==> src/rtl/mdio_pkg.sv <==
// Shared MDIO Clause 22 definitions: opcodes, frame field positions, lengths and FSM states.
// Used by both the management-side generator and the PHY-side receiver.
package mdio_pkg;

    localparam logic [1:0] OP_WRITE = 2'b01;
    localparam logic [1:0] OP_READ  = 2'b10;
    localparam logic [1:0] ST_CL22  = 2'b01;

    localparam int unsigned ST_MSB     = 31;
    localparam int unsigned OP_MSB     = 29;
    localparam int unsigned OP_LSB     = 28;
    localparam int unsigned PHYADR_MSB = 27;
    localparam int unsigned PHYADR_LSB = 23;
    localparam int unsigned REGADR_MSB = 22;
    localparam int unsigned REGADR_LSB = 18;
    localparam int unsigned TA_MSB     = 17;
    localparam int unsigned TA_LSB     = 16;
    localparam int unsigned WDATA_MSB  = 15;

    localparam int unsigned HDR_LEN   = 16;
    localparam int unsigned FRAME_LEN = 32;
    localparam int unsigned RD_LEN    = 16;

    typedef enum logic [2:0] {
        StIdle,
        StPre,
        StSend,
        StCapt,
        StEnd
    } mdio_state_e;

    function automatic logic is_read(input logic [31:0] word);
        return word[OP_MSB:OP_LSB] == OP_READ;
    endfunction

endpackage

==> src/rtl/mdio_gen_if.sv <==
// Bundle of the generator's host-side handshake and MDIO line signals.
// master: the generator itself; slave: the host plus the PHY-side receiver.
interface mdio_gen_if;

    logic        MDIO_START;
    logic [31:0] T_DATA;
    logic        MDIO_IN;
    logic        MDC;
    logic        MDIO_OE;
    logic        MDIO_OUT;
    logic [15:0] RD_DATA;
    logic        DATA_RDY;
    logic        BUSY;

    modport master (
        input  MDIO_START, T_DATA, MDIO_IN,
        output MDC, MDIO_OE, MDIO_OUT, RD_DATA, DATA_RDY, BUSY
    );

    modport slave (
        output MDIO_START, T_DATA, MDIO_IN,
        input  MDC, MDIO_OE, MDIO_OUT, RD_DATA, DATA_RDY, BUSY
    );

endinterface

==> src/rtl/mdc_div.sv <==
// MDC generator: CLK/2 phase toggle with strobes marking the edge on which MDC rises or falls.
module mdc_div (
    input  logic CLK,
    input  logic rst,
    output logic mdc_o,
    output logic mdc_rise_o,
    output logic mdc_fall_o
);

    logic mdc_q, mdc_d;

    always_comb begin
        mdc_d = ~mdc_q;
    end

    always_ff @(posedge CLK) begin
        if (!rst) begin
            mdc_q <= 1'b0;
        end else begin
            mdc_q <= mdc_d;
        end
    end

    // Strobes describe what the coming CLK edge does to MDC.
    assign mdc_o      = mdc_q;
    assign mdc_rise_o = ~mdc_q;
    assign mdc_fall_o = mdc_q;

endmodule

==> src/rtl/mdio_gen.sv <==
// Management-side MDIO transaction generator: serialises a Clause 22 frame word onto
// MDIO_OUT/MDIO_OE with optional preamble and captures 16 read bits from MDIO_IN.
module mdio_gen
    import mdio_pkg::*;
#(
    parameter int unsigned PRE_LEN = 0
) (
    input logic        CLK,
    input logic        rst,
    mdio_gen_if.master bus
);

    localparam int unsigned MaxCnt = (PRE_LEN > FRAME_LEN) ? PRE_LEN : FRAME_LEN;
    localparam int unsigned CntW   = $clog2(MaxCnt + 1);

    logic mdc, mdc_rise, mdc_fall;

    mdc_div u_mdc_div (
        .CLK       (CLK),
        .rst       (rst),
        .mdc_o     (mdc),
        .mdc_rise_o(mdc_rise),
        .mdc_fall_o(mdc_fall)
    );

    mdio_state_e      state_q, state_d;
    logic [CntW-1:0]  cnt_q, cnt_d;
    logic [31:0]      shift_q, shift_d;
    logic             read_q, read_d;
    logic [14:0]      cap_q, cap_d;
    logic [15:0]      rd_data_q, rd_data_d;
    logic             data_rdy_q, data_rdy_d;
    logic             busy_q, busy_d;
    logic             oe_q, oe_d;
    logic             out_q, out_d;
    logic [CntW-1:0]  last_bit;

    assign last_bit = read_q ? CntW'(HDR_LEN - 1) : CntW'(FRAME_LEN - 1);

    always_comb begin
        state_d    = state_q;
        cnt_d      = cnt_q;
        shift_d    = shift_q;
        read_d     = read_q;
        cap_d      = cap_q;
        rd_data_d  = rd_data_q;
        data_rdy_d = 1'b0;
        busy_d     = busy_q;
        oe_d       = oe_q;
        out_d      = out_q;

        unique case (state_q)
            StIdle: begin
                if (bus.MDIO_START) begin
                    shift_d = bus.T_DATA;
                    read_d  = is_read(bus.T_DATA);
                    busy_d  = 1'b1;
                    cnt_d   = '0;
                    state_d = (PRE_LEN > 0) ? StPre : StSend;
                end
            end
            StPre: begin
                if (mdc_fall) begin
                    oe_d  = 1'b1;
                    out_d = 1'b1;
                    cnt_d = cnt_q + CntW'(1);
                    if (cnt_q == CntW'(PRE_LEN - 1)) begin
                        cnt_d   = '0;
                        state_d = StSend;
                    end
                end
            end
            StSend: begin
                if (mdc_fall) begin
                    oe_d    = 1'b1;
                    out_d   = shift_q[31];
                    shift_d = {shift_q[30:0], 1'b0};
                    cnt_d   = cnt_q + CntW'(1);
                    if (cnt_q == last_bit) begin
                        cnt_d   = '0;
                        state_d = read_q ? StCapt : StEnd;
                    end
                end
            end
            StCapt: begin
                // Release the line at the first fall, then sample on the following rises.
                if (mdc_fall && oe_q) begin
                    oe_d  = 1'b0;
                    out_d = 1'b0;
                end else if (mdc_rise && !oe_q) begin
                    cap_d = {cap_q[13:0], bus.MDIO_IN};
                    cnt_d = cnt_q + CntW'(1);
                    if (cnt_q == CntW'(RD_LEN - 1)) begin
                        rd_data_d  = {cap_q, bus.MDIO_IN};
                        data_rdy_d = 1'b1;
                        busy_d     = 1'b0;
                        cnt_d      = '0;
                        state_d    = StIdle;
                    end
                end
            end
            StEnd: begin
                if (mdc_fall) begin
                    oe_d    = 1'b0;
                    out_d   = 1'b0;
                    busy_d  = 1'b0;
                    state_d = StIdle;
                end
            end
            default: state_d = StIdle;
        endcase
    end

    always_ff @(posedge CLK) begin
        if (!rst) begin
            state_q    <= StIdle;
            cnt_q      <= '0;
            shift_q    <= '0;
            read_q     <= 1'b0;
            cap_q      <= '0;
            rd_data_q  <= '0;
            data_rdy_q <= 1'b0;
            busy_q     <= 1'b0;
            oe_q       <= 1'b0;
            out_q      <= 1'b0;
        end else begin
            state_q    <= state_d;
            cnt_q      <= cnt_d;
            shift_q    <= shift_d;
            read_q     <= read_d;
            cap_q      <= cap_d;
            rd_data_q  <= rd_data_d;
            data_rdy_q <= data_rdy_d;
            busy_q     <= busy_d;
            oe_q       <= oe_d;
            out_q      <= out_d;
        end
    end

    assign bus.MDC      = mdc;
    assign bus.MDIO_OE  = oe_q;
    assign bus.MDIO_OUT = out_q;
    assign bus.RD_DATA  = rd_data_q;
    assign bus.DATA_RDY = data_rdy_q;
    assign bus.BUSY     = busy_q;

endmodule

==> src/flat_wrapper.sv <==
// flat-port wrapper written by rule: the top's interface ports become plain ports
module mdio_gen_flat import mdio_pkg::*;
#(
    parameter int unsigned PRE_LEN = 0
)
  (CLK, rst, bus_MDIO_START, bus_T_DATA, bus_MDIO_IN, bus_MDC, bus_MDIO_OE, bus_MDIO_OUT, bus_RD_DATA, bus_DATA_RDY, bus_BUSY);
  mdio_gen_if bus_i ();
  input logic CLK;
  input logic rst;
  input wire logic [$bits(bus_i.MDIO_START)-1:0] bus_MDIO_START;
  input wire logic [$bits(bus_i.T_DATA)-1:0] bus_T_DATA;
  input wire logic [$bits(bus_i.MDIO_IN)-1:0] bus_MDIO_IN;
  output wire logic [$bits(bus_i.MDC)-1:0] bus_MDC;
  output wire logic [$bits(bus_i.MDIO_OE)-1:0] bus_MDIO_OE;
  output wire logic [$bits(bus_i.MDIO_OUT)-1:0] bus_MDIO_OUT;
  output wire logic [$bits(bus_i.RD_DATA)-1:0] bus_RD_DATA;
  output wire logic [$bits(bus_i.DATA_RDY)-1:0] bus_DATA_RDY;
  output wire logic [$bits(bus_i.BUSY)-1:0] bus_BUSY;
  assign bus_i.MDIO_START = bus_MDIO_START;
  assign bus_i.T_DATA = bus_T_DATA;
  assign bus_i.MDIO_IN = bus_MDIO_IN;
  assign bus_MDC = bus_i.MDC;
  assign bus_MDIO_OE = bus_i.MDIO_OE;
  assign bus_MDIO_OUT = bus_i.MDIO_OUT;
  assign bus_RD_DATA = bus_i.RD_DATA;
  assign bus_DATA_RDY = bus_i.DATA_RDY;
  assign bus_BUSY = bus_i.BUSY;
  mdio_gen #(.PRE_LEN(PRE_LEN)) u_core (.CLK(CLK), .rst(rst), .bus(bus_i));
endmodule
==> config.mk <==
export PLATFORM = ihp-sg13g2
export DESIGN_NAME = mdio_gen_flat
export DESIGN_NICKNAME = d
export VERILOG_FILES = /design/src/rtl/mdio_pkg.sv /design/src/rtl/mdio_gen_if.sv /design/src/rtl/mdc_div.sv /design/src/rtl/mdio_gen.sv /design/src/flat_wrapper.sv
export SDC_FILE = /design/constraint.sdc
export NUM_CORES = 1
export LEC_CHECK = 0
export BUFFER_PORTS_ARGS = -buffer_cell sg13g2_buf_2
export CORE_MARGIN = 25
export CORE_UTILIZATION = 25
export DETAILED_ROUTE_END_ITERATION = 8
export SYNTH_ARGS = -nofsm -noshare
export SYNTH_HDL_FRONTEND = slang
export SYNTH_SLANG_ARGS = --single-unit
==> constraint.sdc <==
create_clock -name CLK -period 1.37 [get_ports CLK]
set_input_delay 0.137 -clock CLK [delete_from_list [all_inputs] [get_ports CLK]]
set_output_delay 0.137 -clock CLK [all_outputs]
set_load 0.02 [all_outputs]
# --- Yosys cells after proc, flatten, opt, wreduce, memory -nomap -nowiden ---
# Cells that the tools add are included.
word_totals:
  input_bits: 36
  output_inout_bits: 21
  reg_bits: 78
  elab_cells: 92
classes:
  muxes: 36
  reduce_logical: 20
  eq_ne: 19
  addsub: 1
  bitwise_logic: 5
op_table:
  columns: ["op", "n"]
  rows:
  - ["2-to-1 mux 32 bit", 2]
  - ["one-hot mux 32 bit (2 select lines)", 1]
  - ["2-to-1 mux 6 bit", 8]
  - ["2-to-1 mux 3 bit", 10]
  - ["one-hot mux 6 bit (4 select lines)", 1]
  - ["one-hot mux 3 bit (5 select lines)", 1]
  - ["inequality test 2 x 1 -> 1 bit, second input constant", 6]
  - ["AND reduction 6 bit", 2]
  - ["inequality test 2 bit, second input constant", 5]
  - ["2-to-1 mux 1 bit", 9]
  - ["AND reduction 9 bit", 1]
  - ["AND reduction 4 bit", 2]
  - ["nonzero test 4 bit", 2]
  - ["adder 6 x 1 -> 6 bit, second input constant", 1]
  - ["== test 3 x 2 -> 1 bit, second input constant", 2]
  - ["== test 6 x 4 -> 1 bit, second input constant", 1]
  - ["== test 6 bit", 1]
  - ["== test 6 bit, second input constant", 1]
  - ["one-hot mux 1 bit (3 select lines)", 2]
  - ["AND reduction 3 bit", 2]
  - ["nonzero test 3 bit", 2]
  - ["2-to-1 mux 5 bit", 1]
  - ["inverter 1 bit", 5]
  - ["AND reduction 5 bit", 1]
  - ["other kinds (11)", 12]

# --- Logic depth before layout (Yosys ltp) ---
# Gate-level depths: netlist of the first run.
depth:
  ltp_word: 5
  mapped_depth: 7
  ltp_nobuf: 5

# --- Hierarchy ---
# Synthesis of the first run repeated with hierarchy kept, for this count alone.
hier_totals:
  cells_unflattened: 437
  hier_area_um2: 7166.8
by_module_without_submodules:
  columns: ["mod", "area_each_um2", "seq_area_each_um2", "instances", "cells_each"]
  rows:
  - ["mdio_gen", 7085.1, 3772.1, 1, 432]
  - ["mdc_div", 81.6, 49.0, 1, 5]

# --- Worst setup path after synthesis of the first run ---
# Ideal clock, no wire load.
synth_path:
  path_type: "reg-to-reg"
  startpoint: "register u_core.u_mdc_div.mdc_q (netlist: u_core.u_mdc_div.mdc_fall_o)"
  endpoint: "register u_core.cnt_q[3]"
  period_less_slack_ns: 1.221
  setup_ns: 0.118
  required_ns: 1.252
  t_arrival_ns: 1.103
  path_slack_ns: 0.149
  path_buffers: 0
  path_stages_with_launch: 6
  path_cell_list: "dfrbpq_1 > and2_1 > nor2_1 > a221oi_1 > nand4_1 > mux2_1"
synth_between:
  elab_chain_len: 4
  word_cells_on_any_way: 8
synth_rtl:
  columns: ["element", "line", "source"]
  rows:
  - ["start: declaration", "mdc_div.sv:10", "logic mdc_q, mdc_d;"]
  - ["start signal: assignment", "mdc_div.sv:20", "mdc_q <= mdc_d;"]
  - ["inverter 1 bit", "mdc_div.sv:26", "assign mdc_rise_o = ~mdc_q;"]
  - ["logical AND 1 bit", "mdio_gen.sv:90", "end else if (mdc_rise && !oe_q) begin"]
  - ["inequality test 2 x 1 -> 1 bit (no line)", null, null]
  - ["AND reduction 6 bit (no line) *", null, null]
  - ["end signal: assignment", "mdio_gen.sv:128", "cnt_q <= cnt_d;"]
  - ["end: declaration", "mdio_gen.sv:27", "logic [CntW-1:0] cnt_q, cnt_d;"]
# Every way passes the cells marked *; elsewhere a longest branch is shown, timed or not.
# A chain may end at the register's enable or synchronous reset.

# --- Final worst setup path of the first run ---
layout_path:
  startpoint: "register u_core.state_q[1]"
  endpoint: "register u_core.cap_q[13]"
layout_between:
  elab_chain_len: 2
layout_rtl:
  columns: ["element", "line", "source"]
  rows:
  - ["start: declaration", "mdio_gen.sv:26", "mdio_state_e state_q, state_d;"]
  - ["start signal: assignment", "mdio_gen.sv:116", "state_q <= StIdle;"]
  - ["start signal: assignment", "mdio_gen.sv:127", "state_q <= state_d;"]
  - ["== test 3 x 2 -> 1 bit", "mdio_gen.sv:52", "unique case (state_q)"]
  - ["AND reduction 3 bit (no line)", null, null]
  - ["end signal: assignment", "mdio_gen.sv:131", "cap_q <= cap_d;"]
  - ["end: declaration", "mdio_gen.sv:30", "logic [14:0] cap_q, cap_d;"]
# No other way between the ends.

==> results by group, run 1 <==
Global route
  – Gr usage total: 3.825%
  – Initial antenna violation count: 0
  – Largest net degree at the start of global routing: 17
  – GRT overflow: 0
  – Number of global-route vias before repair: 3375
  – Global-route wire length before repair: 21190 microns

Layout
  – Synth-to-Final Area Change: 27.50%
  – # fillers: 1912
  – Ant. Diodes: 0
  – Multi-input gate area: 3248 sq um
  – Fin nets: 628
  – Share of cells above drive strength 1: 19.43%
  – FF+latch area: 3821 sq um
  – Final Util: 32.35%

Synthesis
  – Ranking of synthesized cells by area: dfrbpq_1, mux2_1, nor3_1
  – Post-synthesis compound-gate area fraction: 6.075%
  – Cell Area, Synth: 7376 sq um
  – Xor/xnor cell area share of the yosys netlist: 0.3936%
  – Register bit total from synthesis: 78
  – Count of cell types in the netlist: 31
  – Multiplexer area fraction after synthesis: 12.30%
  – Simple-gate portion of the synthesized area: 25.24%
  – Most instantiated library cell after synthesis: dfrbpq_1
  – Syn_area_per_cell: 17.73 sq um
  – Cells after Synth: 416
  – Main combinational cell family by area after synthesis: simple AND/OR/NAND/NOR gates
  – Synth top area share: 51.81%
  – Leading area contributor after synthesis: dfrbpq_1
  – Primary FF master, synth: dfrbpq_1
  – Synth top cells by count: dfrbpq_1, mux2_1, nor2_1, nor3_1, nor2b_1
  – Sequential area share after synthesis: 51.81%
  – Synth Warn #: 1

Clocking
  – Cts bufs inserted: 17
  – CTS sink cnt: 78
  – CTS Hold Buffers Added: 0
  – Number of gates resized after cts: 0
  – CTS Buffer Depth: 2
  – Worst skew pair latency: 0.29 ns
  – H-tree levels: 4
  – CTS root buffer: buf_8
  – Post-CTS Setup Bufs: 0
  – Clk pin slew, worst setup/hold paths: 0.03 ns
  – CTS tree: done

Worst setup path
  – Most used cell, CP: buf_1
  – Ordered cell list for the critical path: nor2b_1, nand3_1, buf_1, buf_1, mux2_1, and2_1
  – Startpoint Class: flip-flop
  – Setup CP Type: flip-flop to flip-flop
  – Worst-path fanout max: 8
  – Slowest CP cell: nand3_1
  – CP Data Arrival Time: 1.41 ns
  – Slowest stage delay, CP: 0.19 ns
  – CP required: 1.54 ns
  – CP Capture Type: flip-flop

Timing
  – Clock skew after layout: 0.002587 ns
  – Period minus WS final: 1.239 ns
  – Hold_ws: 0.02762 ns
  – Final period util: 90.42%
  – Final hold viol count: 0
  – Setup_tns: 0 ns
  – Actual slew at the worst max-slew pin: 0.2191 ns
  – Final slew viol count: 0
  – Slew margin rel.: 91.26%
  – Max-fanout violation count: 1
  – Max frequency: 807.2 MHz
  – RSZ-0062 raised after global routing: no
  – # setup viols final: 0

Power
  – PD cells: 660.8 nW/um^2
  – Worst vdd ir: 10600 uV
  – Leakage: 1277 nW

Run status
  – Failing checks: fanout limit
  – Status: finished with violations

Routing
  – 1st-pass router iterations: 4
  – Post-route ant nets: 0
  – DR WL/cell: 22.56 microns
  – DRT iter0 DRCs: 111
  – Vias: 3081
  – Vias per std cell: 5.204
  – Final wirelength: 13360 microns
  – DR DRC count: 0

Floorplan
  – Tapcells: 0
  – Initial Util: 25.37%
  – Site Rows: 45
  – Die height: 221.8 microns
  – Core ar.: 29070 sq um
  – Die W: 221.8 microns
  – Die area: 49180 sq um
  – I/O pins: 57

Placed design
  – Gpl congestion: 0.4962
  – Final HPWL DP: 10530 microns
  – PortBufs: 56

Hold path
  – HP Class: input pin to flip-flop

Flow run
  – Max-Cap Viols: 0
==> report_power, final <==
group | total (mW) | switching [mW] | internal, mW
Sequential | 3.26 | 0.0395 | 3.22
Combinational | 0.468 | 0.229 | 0.239
Clock | 2.48 | 0.735 | 1.75
Total | 6.21 | 1.00 | 5.21
==> flip-flops by register name, indices dropped and copies added, names as in the netlist <==
name and cells:
u_core.bus.BUSY 1, u_core.bus.DATA_RDY 1, u_core.bus.MDIO_OE 1, u_core.bus.MDIO_OUT 1
u_core.bus.RD_DATA 16, u_core.cap_q 15, u_core.cnt_q 6, u_core.read_q 1
u_core.shift_q 32, u_core.state_q 3, u_core.u_mdc_div.mdc_fall_o 1
==> kinds of logic (layout without fill, tap and decap cells) <==
kind of cell              count (synthesis)  after routing
AOI/OAI and AO/OA                        41             41
xor gates and xnor gates                  2              2
buffers and inverters                    33            132
DFF                                      78             78
muxes                                    50             50
other                                     1             78
and+or+nand+nor                         211            211
==> cell type report <==
class,count,area share [%]
sequential,78,40.63
multi-input combinational,304,34.54
timing repair buffer,107,10.38
clock buffer,17,7.968
tie,78,6.020
inverter,6,0.3473
clock inverter,2,0.1158
==> final timing paths <==
path / startpoint / endpoint / slack (ns) / cells after the start
setup / recovery: u_core.state_q[1] / u_core.cap_q[13] / 0.13 / 6
hold / removal: bus_MDIO_IN / u_core.bus.RD_DATA[0] / 0.03 / 3
setup reg to reg: u_core.state_q[1] / u_core.cap_q[13] / 0.13 / 6
hold reg to reg: u_core.shift_q[17] / u_core.shift_q[17] / 0.30 / 2
==> cells in the final DEF (no fill, tap or decap), drive strengths merged <==
cell	instances
mux2	50
nor2b	36
nand3b	2
or2	2
and2	24
inv	8
tiehi	78
xor2	1
buf	124
dfrbpq	78
nand2b	21
a21oi	27
nand3	9
a22oi	2
or3	1
nand4	3
xnor2	1
o21ai	9
nor4	3
a21o	2
nor3	37
a221oi	1
nand2	27
nor2	46
==> critical path: cells and delay by family, from the launching register on <==
family	cells	cell delay, ns
muxes	1	0.17
DFF	1	0.18
buffers and inverters	2	0.34
and+or+nand+nor	3	0.43
==> metal layers <==
layer	wire, microns	GRT usage (%)
Metal5	0	0
Metal4	110	0
Metal2	7434	9.417
Metal3	5813	6.216
==> per-stage QoR <==
step	worst slack (ns)	power, mW	instance area, sq um	std cells
after floorplan	0.1488	3.613	7934	493
final	0.1312	6.214	9404	592
after detailed placement	0.1062	3.756	8640	573
after global routing	0.002936	6.440	9404	592
after CTS	0.09362	6.268	9400	592
after global placement	0.1323	3.750	8640	573
Power figures use the tool's default switching activity.
==> inputs of run 2 (changes only) <==
REMOVE_ABC_BUFFERS = 1   (was unset)
==> run 2 against run 1 <==
  * The run still ends with fanout limit unresolved
  * Setup slack worse by 0.023 ns
  * Die area unchanged
  * Sequential share of layout area up 0.063 points
  * Critical path depth up 1
  * Global-route usage about the same
  * Via count down 0.68%
  * Fmax down 1.8%
  * Utilization about the same
  * Non-clock buffer count unchanged
  * Cell count unchanged
  * Sequential power about the same
  * Count of clock-buffer cells in the layout unchanged
  * Critical endpoint is now u_core.shift_q[7]
==> results by group, run 2 (synthesis gave the netlist of run 1 again) <==
Run status
  – Failing checks: fanout limit
  – Status: finished with violations

Timing
  – Final hold viol count: 0 (unchanged)
  – RSZ-0062 raised after global routing: no
  – Final slew viol count: 0 (unchanged)
  – Final period util: 92.13% (+1.7 points)
  – Slew margin rel.: 90.58% (-0.69 points)
  – Actual slew at the worst max-slew pin: 0.2363 ns (+0.01720 ns)
  – Period minus WS final: 1.262 ns (+0.02334 ns)
  – Clock skew after layout: 0.006198 ns (+0.003611 ns)
  – Max frequency: 792.3 MHz (-1.8%)
  – Max-fanout violation count: 1 (unchanged)
  – # setup viols final: 0 (unchanged)

Floorplan
  – Initial Util: 25.37% (unchanged)
  – Die height: 221.8 microns (unchanged)
  – Tapcells: 0 (unchanged)
  – Die area: 49180 sq um (unchanged)
  – Die W: 221.8 microns (unchanged)
  – Core ar.: 29070 sq um (unchanged)
  – I/O pins: 57 (unchanged)
  – Site Rows: 45 (unchanged)

Placed design
  – Gpl congestion: 0.5045 (+1.7%)
  – DP Area: 8615 sq um (-0.29%)
  – PortBufs: 56 (unchanged)
  – Final HPWL DP: 10550 microns (+0.22%)

Worst setup path
  – Startpoint Class: flip-flop
  – Setup CP Type: flip-flop to flip-flop
  – Worst Reg2Reg Path Length in Cells: 7 (+1)
  – CP Data Arrival Time: 1.42 ns (about the same)
  – Worst-path fanout max: 8 (unchanged)
  – R2R Setup Slk: 0.11 ns (-0.02 ns)
  – CP required: 1.52 ns (-0.02 ns)
  – Worst setup path start: u_core.u_mdc_div.mdc_fall_o
  – Reg2reg start: u_core.u_mdc_div.mdc_fall_o
  – CP Capture Type: flip-flop
  – Reg-to-reg endpoint: u_core.shift_q[7]

Clocking
  – H-tree levels: 4 (unchanged)
  – Clk pin slew, worst setup/hold paths: 0.03 ns (about the same)
  – CTS tree: done
  – CTS Hold Buffers Added: 0 (unchanged)
  – Cts bufs inserted: 17 (unchanged)
  – CTS Buffer Depth: 2 (unchanged)
  – CTS root buffer: buf_8
  – CTS sink cnt: 78 (unchanged)
  – Worst skew pair latency: 0.29 ns (about the same)

Power
  – PD cells: 666.5 nW/um^2 (+0.86%)
  – Leakage: 1275 nW (-0.17%)
  – Worst vdd ir: 18550 uV (+75%)

Layout
  – Commonest cells after routing, fill and taps aside: dfrbpq_1, tiehi, buf_2
  – Final Util: 32.30% (-0.050 points)
  – Reg with most FFs: u_core.shift_q
  – Final Cell Area: 9390 sq um (-0.15%)
  – Multi-input gate area: 3251 sq um (+0.11%)
  – Max reg flops: 32 (unchanged)
  – Share of cells above drive strength 1: 19.93% (+0.51 points)
  – # fillers: 1924 (+0.63%)
  – Ant. Diodes: 0 (unchanged)
  – Synth-to-Final Area Change: 27.31%
  – FF+latch area: 3821 sq um (unchanged)
  – Fin nets: 628 (unchanged)

Hold path
  – Worst hold start: bus_MDIO_IN
  – WHS Endpoint: u_core.bus.RD_DATA[0]
  – HP Class: input pin to flip-flop
  – Hold Path Depth: 3 (unchanged)

Global route
  – GRT overflow: 0 (unchanged)
  – Largest net degree at the start of global routing: 17 (unchanged)
  – Global-route wire length before repair: 21190 microns (unchanged)
  – Initial antenna violation count: 0 (unchanged)
  – Number of global-route vias before repair: 3331 (-1.3%)
  – Gr usage total: 3.835% (+0.010 points)

Routing
  – Vias: 3060 (-0.68%)
  – DR WL/cell: 23.04 microns (+2.1%)
  – 1st-pass router iterations: 4 (unchanged)
  – Final wirelength: 13640 microns (+2.1%)
  – DRT iter0 DRCs: 148 (+33%)
  – Post-route ant nets: 0 (unchanged)
  – DR DRC count: 0 (unchanged)
  – Vias per std cell: 5.169 (-0.68%)

Flow run
  – Max-Cap Viols: 0 (unchanged)
[run 2: routing by layer]
| metal | vias to the layer above | wire length, microns | track usage (%) |
|---|---|---|---|
| Metal2 | 1314 | 7412 | 9.163 |
| Metal4 | 0 | 103 | 0 |
| Metal5 | - | 0 | 0 |
| Metal3 | 15 | 6127 | 6.449 |
| Metal1 | 1731 | - | - |
[run 2: layout make-up]
| type | count | share of cell area, % |
|---|---|---|
| multi-input combinational | 304 | 34.63 |
| clock inverter | 2 | 0.1159 |
| inverter | 6 | 0.3478 |
| tie | 78 | 6.029 |
| timing repair buffer | 107 | 10.20 |
| clock buffer | 17 | 7.981 |
| sequential | 78 | 40.70 |
[run 2: repair_timing]
| action | CTS | global route |
|---|---|---|
| setup buffers | 0 | 1 |
| endpoints found under the setup margin | 0 | 15 |
| gates resized for setup | 0 | 3 |
[run 2: worst max-delay path, cell delays in order (launching register included)]
cell and delay, ns:
dfrbpq_1 0.26, and2_1 0.14, nor2_1 0.05, or3_2 0.24, buf_2 0.14, buf_1 0.10
nor2b_1 0.08, nor3_1 0.10
[run 2: how the worst max path moves through the flow]
stage / depth (start not counted) / slack, ns / to
detailed placement: 6 / 0.07 / u_core.cap_q[7]
floorplan: 5 / -0.73 / u_core.bus.RD_DATA[0]
finish: 7 / 0.11 / u_core.shift_q[7]
global route: 8 / 0.00006 / u_core.bus.RD_DATA[0]
global placement: 7 / 0.1 / u_core.shift_q[7]
CTS: 7 / 0.05 / u_core.shift_q[7]
[run 2: report_power, final]
group          switching [mW]  total [mW]  internal, mW
clock network           0.769        2.52          1.75
logic                   0.230       0.473         0.243
registers              0.0427        3.27          3.22
[run 2: stage by stage]
step | setup slack, ns | total power [mW] | hold slack [ns] | instances | TNS, ns
2_1_floorplan | -0.7286 | 3.602 | 0.2235 | 466 | -19.49
3_3_place_gp | 0.09925 | 3.755 | 0.2918 | 572 | 0
3_5_place_dp | 0.06878 | 3.762 | 0.2954 | 572 | 0
4_1_cts | 0.04570 | 6.308 | 0.01382 | 591 | 0
5_1_grt | 0.00005684 | 6.458 | 0.008129 | 592 | 0
6_report | 0.1079 | 6.258 | 0.02535 | 592 | 0
==> inputs of run 3 (changes only) <==
CTS_BUF_LIST = sg13g2_buf_8   (was unset)
==> run 3 against run 2 <==
  * The run still ends with fanout limit unresolved
  * Via count increased by 0.16%
  * First-iteration DRC count unchanged
  * Die area unchanged
  * Critical path depth unchanged
  * Total power decreased by 16%
  * Sequential power about the same
  * Flip-flop and latch count unchanged
  * Clock skew decreased by 0.0013 ns
  * Critical path type unchanged
  * Critical endpoint unchanged
  * Largest power group unchanged
==> results by group, run 3 (synthesis gave the netlist of run 1 again) <==
Placed design
  – PortBufs: 56 (unchanged)
  – Final HPWL DP: 10550 microns (unchanged)
  – Pre-CTS setup slack: 0.06878 ns (unchanged)
  – Gpl congestion: 0.5045 (unchanged)

Power
  – Sequential power share: 62.1% (+9.9 points)
  – Leakage: 1285 nW (+0.78%)
  – Logic pwr share: 9.0% (+1.4 points)
  – Sw Share: 16.85% (+0.20 points)
  – Switching power: 0.8859 mW (-15%)
  – Clk network pwr share: 29.0% (-11 points)
  – Worst vdd ir: 7150 uV (-61%)
  – Int Pwr: 4.371 mW (-16%)
  – PD cells: 581.5 nW/um^2 (-13%)

Worst setup path
  – CP required: 1.45 ns (-0.07 ns)
  – Ordered cell list for the critical path: and2_1, nor2_1, or3_2, buf_2, buf_1, nor2b_1, nor3_1
  – CP bufs+invs: 2 (unchanged)
  – Slowest stage delay, CP: 0.26 ns (about the same)
  – Slowest CP cell: dfrbpq_1
  – Largest delay share family, worst path: simple AND/OR/NAND/NOR gates
  – CP Data Arrival Time: 1.35 ns (-0.07 ns)
  – Setup CP Type: flip-flop to flip-flop
  – Worst-path fanout max: 8 (unchanged)
  – Startpoint Class: flip-flop
  – CP Capture Type: flip-flop
  – R2R Setup Slk: 0.10 ns (about the same)

Floorplan
  – Die height: 221.8 microns (unchanged)
  – Site Rows: 45 (unchanged)
  – Initial Util: 25.37% (unchanged)
  – I/O pins: 57 (unchanged)
  – Core ar.: 29070 sq um (unchanged)
  – Die area: 49180 sq um (unchanged)
  – Tapcells: 0 (unchanged)
  – Die W: 221.8 microns (unchanged)

Timing
  – Max frequency: 790.1 MHz (-0.28%)
  – Slew margin rel.: 90.28% (-0.30 points)
  – Final slew viol count: 0 (unchanged)
  – Setup slack after layout: 0.1044 ns (-0.003521 ns)
  – Final period util: 92.38% (+0.26 points)
  – Final hold viol count: 0 (unchanged)
  – Max-fanout violation count: 1 (unchanged)
  – Hold_ws: 0.09208 ns (+0.06673 ns)
  – Clock skew after layout: 0.004922 ns (-0.001276 ns)
  – Period minus WS final: 1.266 ns (+0.003521 ns)
  – # setup viols final: 0 (unchanged)
  – Actual slew at the worst max-slew pin: 0.2438 ns (+0.007495 ns)

Clocking
  – CTS Hold Buffers Added: 0 (unchanged)
  – H-tree levels: 4 (unchanged)
  – Clk pin slew, worst setup/hold paths: 0.03 ns (about the same)
  – CTS tree: done
  – CTS sink cnt: 78 (unchanged)
  – CTS root buffer: buf_8
  – Worst skew pair latency: 0.23 ns (-0.06 ns)
  – CTS Buffer Depth: 2 (unchanged)
  – Cts bufs inserted: 17 (unchanged)

Routing
  – DR DRC count: 0 (unchanged)
  – DRT iter0 DRCs: 148 (unchanged)
  – 1st-pass router iterations: 4 (unchanged)
  – Post-route ant nets: 0 (unchanged)
  – Vias per std cell: 5.177 (+0.16%)
  – Final wirelength: 13520 microns (-0.89%)
  – Vias: 3065 (+0.16%)
  – DR WL/cell: 22.84 microns (-0.89%)

Layout
  – Max reg flops: 32 (unchanged)
  – Commonest cells after routing, fill and taps aside: dfrbpq_1, tiehi, buf_2
  – Ant. Diodes: 0 (unchanged)
  – FF+latch area: 3821 sq um (unchanged)
  – Fin nets: 628 (unchanged)
  – Multi-input gate area: 3251 sq um (unchanged)
  – # fillers: 1953 (+1.5%)
  – Share of cells above drive strength 1: 19.93% (unchanged)
  – Synth-to-Final Area Change: 22.58%
  – Reg with most FFs: u_core.shift_q

Global route
  – Number of global-route vias before repair: 3342 (+0.33%)
  – Global-route wire length before repair: 21020 microns (-0.78%)
  – Largest net degree at the start of global routing: 17 (unchanged)
  – Gr usage total: 3.777% (-0.058 points)
  – Initial antenna violation count: 0 (unchanged)
  – GRT overflow: 0 (unchanged)

Hold path
  – HP Class: input pin to flip-flop

Run status
  – Failing checks: fanout limit
  – Status: finished with violations

Flow run
  – Max-Cap Viols: 0 (unchanged)
-- run 3: changes by cell type in the layout (fill, tap and decap cells not counted) --
cell	before	now
buf_16	16	0
buf_8	4	20
-- run 3: repair_timing --
| action | 4_1_cts | 5_1_grt |
|---|---|---|
| endpoints found under the setup margin | 0 | 16 |
| setup buffers | 0 | 1 |
| resized for setup | 0 | 3 |
-- run 3: path summary, 6_finish.rpt --
| path | start | end | cells after the start |
|---|---|---|---|
| min | bus_MDIO_IN | u_core.bus.RD_DATA[0] | 3 |
| max | u_core.u_mdc_div.mdc_fall_o | u_core.shift_q[7] | 7 |
| min reg2reg | u_core.cap_q[14] | u_core.bus.RD_DATA[15] | 2 |
| max reg2reg | u_core.u_mdc_div.mdc_fall_o | u_core.shift_q[7] | 7 |
-- run 3: per-stage QoR --
step	setup TNS [ns]	utilization [%]	area [sq um]	power, mW	instances
floorplan	-19.49	-	7666	3.602	466
global placement	0	29.64	8615	3.755	572
detailed placement	0	29.64	8615	3.762	572
CTS	0	31.05	9027	5.307	591
global route	-0.0008162	31.10	9041	5.454	592
finish	0	31.10	9041	5.258	592
-- run 3: final cells by class --
| type | instances | share of cell area (%) |
|---|---|---|
| flip-flops and latches | 78 | 42.26 |
| clock buffers | 17 | 4.435 |
| multi-input cells | 304 | 35.96 |
| inverters | 6 | 0.3612 |
| clock inverters | 2 | 0.1204 |
| repair buffers | 107 | 10.60 |
| tie cells | 78 | 6.261 |
-- run 3: layer usage --
metal	vias up	wire (microns)	GRT usage (%)
Metal1	1733	-	-
Metal2	1309	7361	9.009
Metal3	23	6030	6.364
Metal4	0	129	0
Metal5	-	0	0
-- run 3: tightest hold or removal path: cells and delay by family --
kind / cells / cell delay [ns]
AND/OR/NAND/NOR: 1 / 0.03
buffers and inverters: 1 / 0.07
AO/OA/AOI/OAI: 1 / 0.04
-- run 3: power by group through the flow --
stage	clock, mW	sequential, mW	combinational (mW)
finish	1.52	3.26	0.472
global route	1.65	3.27	0.528
CTS	1.57	3.26	0.473
detailed placement	0	3.29	0.470
global placement	0	3.29	0.466
floorplan	0	3.28	0.318
